File: config.mk
export PLATFORM = asap7
export DESIGN_NAME = logic_gate_bist
export DESIGN_NICKNAME = d
export VERILOG_FILES = /design/src/rtl/logic_gate_bist_pkg.sv /design/src/rtl/bist_settle_timer.sv /design/src/rtl/logic_gate_bist.sv
export SDC_FILE = /design/constraint.sdc
export NUM_CORES = 1
export LEC_CHECK = 0
export BUFFER_PORTS_ARGS = -buffer_cell BUFx2_ASAP7_75t_R
export CAP_MARGIN = 0
export CORE_UTILIZATION = 40
export CORNER = TC
export CTS_CLUSTER_DIAMETER = 20
export CTS_CLUSTER_SIZE = 40
export DETAILED_ROUTE_END_ITERATION = 8
export SETUP_SLACK_MARGIN = 2.0
export SLEW_MARGIN = 20
export SYNTH_ARGS = -nofsm -noshare
export SYNTH_HDL_FRONTEND = slang
export SYNTH_SLANG_ARGS = --single-unit
File: constraint.sdc
# times in ps, capacitances in fF
create_clock -name i_clk -period 235 [get_ports i_clk]
set_input_delay 35.25 -clock i_clk [delete_from_list [all_inputs] [get_ports i_clk]]
set_output_delay 35.25 -clock i_clk [all_outputs]
set_load 2 [all_outputs]
File: src/rtl/logic_gate_bist_pkg.sv
// Shared constants for the logic_gate self-test engine: vector/counter widths and FSM encoding.
package logic_gate_bist_pkg;

  localparam int unsigned NUM_VEC = 8;
  localparam int unsigned VEC_W   = 3;
  localparam int unsigned CNT_W   = 4;

  typedef logic [1:0] state_t;

  localparam state_t StIdle   = 2'd0;
  localparam state_t StDrive  = 2'd1;
  localparam state_t StSample = 2'd2;
  localparam state_t StDone   = 2'd3;

endpackage

File: src/rtl/bist_settle_timer.sv
// Settle timer: loadable down-counter that stops at zero and flags it.
module bist_settle_timer
  import logic_gate_bist_pkg::*;
(
  input  logic             clk_i,
  input  logic             rst_i,
  input  logic             load_i,
  input  logic             dec_i,
  input  logic [CNT_W-1:0] load_val_i,
  output logic             zero_o
);

  logic [CNT_W-1:0] cnt_q, cnt_d;

  // Load has priority; decrement saturates at zero so the count never wraps.
  always_comb begin
    cnt_d = cnt_q;
    if (load_i) begin
      cnt_d = load_val_i;
    end else if (dec_i && (cnt_q != '0)) begin
      cnt_d = cnt_q - CNT_W'(1);
    end
  end

  // Counter register, cleared by asynchronous reset.
  always_ff @(posedge clk_i or posedge rst_i) begin
    if (rst_i) begin
      cnt_q <= '0;
    end else begin
      cnt_q <= cnt_d;
    end
  end

  assign zero_o = (cnt_q == '0);

endmodule

File: src/rtl/logic_gate_bist.sv
// Self-test engine for the 3-input logic_gate: steps all eight input vectors, samples the response
// after a settle interval and compares the captured truth table against EXPECTED.
// Optional build macro LOGIC_GATE_BIST_STOP_ON_FAIL_EN ends a run at the first mismatching vector.
module logic_gate_bist
  import logic_gate_bist_pkg::*;
#(
  parameter logic [NUM_VEC-1:0] EXPECTED      = 8'hE8,
  parameter int unsigned        SETTLE_CYCLES = 2
) (
  input  logic               i_clk,
  input  logic               i_rst,
  input  logic               i_start,
  output logic               o_A,
  output logic               o_B,
  output logic               o_C,
  input  logic               i_F,
  output logic               o_busy,
  output logic               o_done,
  output logic               o_pass,
  output logic [NUM_VEC-1:0] o_captured,
  output logic [NUM_VEC-1:0] o_mismatch
);

  if ((SETTLE_CYCLES == 0) || (SETTLE_CYCLES > 15)) begin : g_bad_settle
    $error("SETTLE_CYCLES must be within 1..15");
  end

  localparam logic [CNT_W-1:0] SettleLoad = CNT_W'(SETTLE_CYCLES - 1);
  localparam logic [VEC_W-1:0] LastVec    = VEC_W'(NUM_VEC - 1);

  state_t             state_q, state_d;
  logic [VEC_W-1:0]   vec_q, vec_d;
  logic [NUM_VEC-1:0] cap_q, cap_d;
  logic [NUM_VEC-1:0] mism_q, mism_d;
  logic               pass_q, pass_d;
  logic               timer_load, timer_dec, timer_zero;
  logic               bit_fail;

  bist_settle_timer u_timer (
    .clk_i      (i_clk),
    .rst_i      (i_rst),
    .load_i     (timer_load),
    .dec_i      (timer_dec),
    .load_val_i (SettleLoad),
    .zero_o     (timer_zero)
  );

  // Sequencing FSM: vector stepping, capture and pass evaluation.
  always_comb begin
    state_d    = state_q;
    vec_d      = vec_q;
    cap_d      = cap_q;
    mism_d     = mism_q;
    pass_d     = pass_q;
    timer_load = 1'b0;
    timer_dec  = 1'b0;
    bit_fail   = 1'b0;
    case (state_q)
      StIdle: begin
        if (i_start) begin
          cap_d      = '0;
          mism_d     = '0;
          pass_d     = 1'b0;
          vec_d      = '0;
          timer_load = 1'b1;
          state_d    = StDrive;
        end
      end
      StDrive: begin
        timer_dec = 1'b1;
        if (timer_zero) begin
          state_d = StSample;
        end
      end
      StSample: begin
        bit_fail       = i_F ^ EXPECTED[vec_q];
        cap_d[vec_q]   = i_F;
        mism_d[vec_q]  = bit_fail;
        if (vec_q == LastVec) begin
          // Pass is resolved on entry to DONE so it is valid during the done pulse.
          pass_d  = (cap_d == EXPECTED);
          state_d = StDone;
        end
`ifdef LOGIC_GATE_BIST_STOP_ON_FAIL_EN
        else if (bit_fail) begin
          pass_d  = 1'b0;
          state_d = StDone;
        end
`endif
        else begin
          vec_d      = vec_q + VEC_W'(1);
          timer_load = 1'b1;
          state_d    = StDrive;
        end
      end
      StDone: begin
        state_d = StIdle;
      end
      default: begin
        state_d = StIdle;
      end
    endcase
  end

  // State and result registers; reset aborts any run without a done pulse.
  always_ff @(posedge i_clk or posedge i_rst) begin
    if (i_rst) begin
      state_q <= StIdle;
      vec_q   <= '0;
      cap_q   <= '0;
      mism_q  <= '0;
      pass_q  <= 1'b0;
    end else begin
      state_q <= state_d;
      vec_q   <= vec_d;
      cap_q   <= cap_d;
      mism_q  <= mism_d;
      pass_q  <= pass_d;
    end
  end

  // Drive outputs follow the vector register, so the last vector persists after a run.
  assign o_A        = vec_q[2];
  assign o_B        = vec_q[1];
  assign o_C        = vec_q[0];
  assign o_busy     = (state_q == StDrive) || (state_q == StSample);
  assign o_done     = (state_q == StDone);
  assign o_pass     = pass_q;
  assign o_captured = cap_q;
  assign o_mismatch = mism_q;

endmodule

==> run metrics <==
GPL Wtd Cong=between 0.5 and 0.6; minimum clock period after layout=roughly 230 ps; fraction of registers with async set or reset after synthesis=1.00; sequential group share of total power=0.246; worst path cell trace=BUFx3 -> BUFx6f -> OR3x1 -> INVx1 -> OA211x2 -> AO31x2; antenna violation net count after detailed routing=0; sink count of the clock tree=26; setup repair after global routing missed its margin=true; clock slew at reported path FFs=around 49 ps; estimated wirelength of the detail-placed design=between 300 and 400 um; gate family responsible for the most delay along the worst path=flip-flops; Skew-Pair Late Insertion Delay=around 53 ps; Vert. Die Dim=a little under 10 um; Tot Pwr=~0.5 mW; growth of design area from synthesis to finish=29.7%; WP buf/inv=3; maximum number of pins on one net before global-route repair=27; count of input and output buffers=25; Cell variety after synth=37; Post-Syn Instances=167; buffer cell driving the clock tree root=BUFx2; Sequential Area=9.86 sq um; Worst Tran Pin Value=a little over 90 ps; IR drop worst, VDD=between 3 and 4 mV; maximum achievable frequency=around 4.3 GHz; number of cells after detailed placement=289; final cell count without fillers=about 300; via count of the routed design=approximately 1,800; first-pass GRT wire length=between 700 and 800 um; Critical Path Source Type=register; fillers=approximately 330; status=finished, final reports clean; most common flop cell mapped by yosys=DFFASRHQNx1; P_leak=26.8 nW; register bit total from synthesis=26; via count of the first global-routing pass=~1,700; routing usage on M3=0.134; starting density of the core=0.411; worst clock skew=between 5 and 6 ps; xor-xnor portion of the synthesized cell area=0.0208; count of routing violations after the opening detailed-route iteration=49; overall die area=94.4 sq um; Crit path required time=between 200 and 300 ps; fraction of final layout cells sized beyond drive strength 1=0.418; total negative setup slack=0 ps; row count=28; number of iterations in the first detailed-routing pass=3; final setup vio count=0; number of design rule violations left after detail routing=0; via count normalized by instance count=5.87; worst min path class=in -> async; sw power=between 0.2 and 0.25 mW; power density cells=roughly 16,000 nW/um^2; Core Box Area=a little under 60 sq um; crit path capture type=register; mean instance size in the synthesized netlist=roughly 0.14 sq um; total area of multi-input combinational cells=between 10 and 15 sq um; area share of and/or/nand/nor cells after synthesis=0.205; logic depth of the worst path, buffers included=6; io pins=26; number of maximum-capacitance constraint violations=0; power share of the combinational group=0.640; Slowest-stage cell, CP=DFFASRHQNx1; busiest layer in global routing=M2; CP Max Fanout=5; Switching Fraction=0.432; Relative slew margins=0.709; Global Route M4 Usage=0.0127; share of the core filled with cells in the final layout=0.533; routed wire length=approximately 470 um; max-slew violations=0; Total Nets Final=around 250; length in cells of the worst reg-to-reg path=6; Clock H-tree levels=1; CTS tree=built; routed wire length per instance=1.54 um; internal power=between 0.2 and 0.3 mW; hold violation total from the final report=0; post-synthesis cell area=23.8 sq um; setup ws final=about 3.2 ps; number of inserted diodes=0; GR Layer Usage M2=0.137; synthesized-area fraction occupied by adder cells=0; number of CTS-inserted buffers=3; register area share after synthesis=0.414; main combinational cell family by area after synthesis=compound AO/OA/AOI/OAI gates; total routing usage reported by global routing=0.0622; grt total ovfl=0; die width=around 9.7 um; share of power burned in the clock network=0.114; count of warnings emitted by yosys=1; Max stage delay on crit path=75 ps; synthesized-area fraction occupied by ao, oa, aoi and oai cells=0.244; Longest Clk Path Bufs=2; setup slack at placement=slightly above 9 ps; arrival time of the worst setup path=270 ps; worst setup path category=reg -> reg; post-route clock period utilization=0.986
==> power groups by stage <==
stage / Combinational [mW] / Sequential, mW / Clock (mW)
2_1_floorplan: 0.251 / 0.129 / 0
3_3_place_gp: 0.288 / 0.131 / 0
3_5_place_dp: 0.288 / 0.131 / 0
4_1_cts: 0.306 / 0.124 / 0.0599
5_1_grt: 0.336 / 0.125 / 0.0622
6_report: 0.322 / 0.124 / 0.0574
==> final timing paths <==
check | from | to | slack [ps]
max in group asynchronous | i_rst | o_mismatch[7] | 198
worst max register to register | vec_q[2] | o_pass | 3
worst max-delay path | vec_q[2] | o_pass | 3
min in group i_clk | i_F | o_mismatch[3] | 13
worst min register to register | o_mismatch[3] | o_mismatch[3] | 68
worst min-delay path | i_rst | o_mismatch[6] | 0.2
==> layout make-up <==
cell class,instances,share of cell area
inverter,27,0.0420
multi-input combinational,104,0.367
tie,26,0.0368
timing repair buffer,62,0.173
tap,56,0.0529
sequential,26,0.319
clock buffer,3,0.00708
clock inverter,1,0.00236
==> flip-flops by register name, indices dropped and copies added (netlist names) <==
| register | cells |
|---|---|
| state_q | 2 |
| o_pass | 1 |
| u_timer.cnt_q | 4 |
| o_captured | 8 |
| o_mismatch | 8 |
| vec_q | 3 |
==> what timing repair did <==
action | 4_1_cts | 5_1_grt
hold buffers | 0 | 0
setup buffers | 6 | 6
pin swaps | 2 | 5
setup endpoints to repair | 5 | 15
resized for setup | 2 | 5
==> metrics by stage <==
stage	hold slack (ps)	area, sq um
6_report	0.238	30.9
4_1_cts	5.57	30.1
5_1_grt	6.48	30.9
3_3_place_gp	69.4	29.2
2_1_floorplan	55.9	24.9
3_5_place_dp	69.3	29.2
==> layout by cell type (no fill, tap or decap), drive strengths merged <==
master,count
TIEHI,26
NAND2,6
XOR2,1
AO32,3
AO22,1
AO33,2
INV,28
AO21,19
OA21,6
NOR2,11
AOI211,3
OA211,2
AND4,6
XNOR2,2
NOR3,1
AOI21,7
OR3,9
AND2,6
OA22,2
OR2,5
DFFASRHQN,26
AO31,1
OAI21,3
OAI22,2
AND3,6
BUF,65
==> routing by layer <==
metal,part of all wire,vias up,routed length (um)
M7,0,-,0
M6,0,0,0
M5,0.028,0,13
M4,0.062,17,29
M3,0.51,89,241
M2,0.39,983,185
M1,-,701,-
==> synth_stat cells, types with 2 or more instances <==
master | instances | area (sq um)
DFFASRHQNx1 | 26 | 9.86
INVx1 | 23 | 1.01
AO21x1 | 17 | 1.49
NOR2x1 | 10 | 0.875
OR3x1 | 9 | 0.787
AOI21x1 | 7 | 0.816
AND4x1 | 6 | 0.612
OA21x2 | 6 | 0.612
AND2x2 | 5 | 0.437
AND3x1 | 5 | 0.437
BUFx6f | 5 | 0.729
OR2x2 | 5 | 0.437
NAND2x1 | 4 | 0.350
AO32x1 | 3 | 0.350
AOI211x1 | 3 | 0.525
OAI21x1 | 3 | 0.350
AO21x2 | 2 | 0.204
AO33x2 | 2 | 0.292
BUFx12f | 2 | 0.525
INVx2 | 2 | 0.117
INVx4 | 2 | 0.175
NAND2x2 | 2 | 0.292
OA211x2 | 2 | 0.233
OA22x2 | 2 | 0.292
OAI22x1 | 2 | 0.292
==> cell families (layout without fill, tap and decap cells) <==
family | count (synthesis) | after routing
AO/OA/AOI/OAI | 51 | 51
AND/OR/NAND/NOR | 50 | 50
buffers and inverters | 36 | 93
flip-flops | 26 | 26
XOR/XNOR | 3 | 3
other | 1 | 26
==> worst min-delay path: cells and delay by family <==
family	cells	cell delay [ps]
buffers and inverters	3	58
No activity file was read; power rests on OpenSTA's default activity.
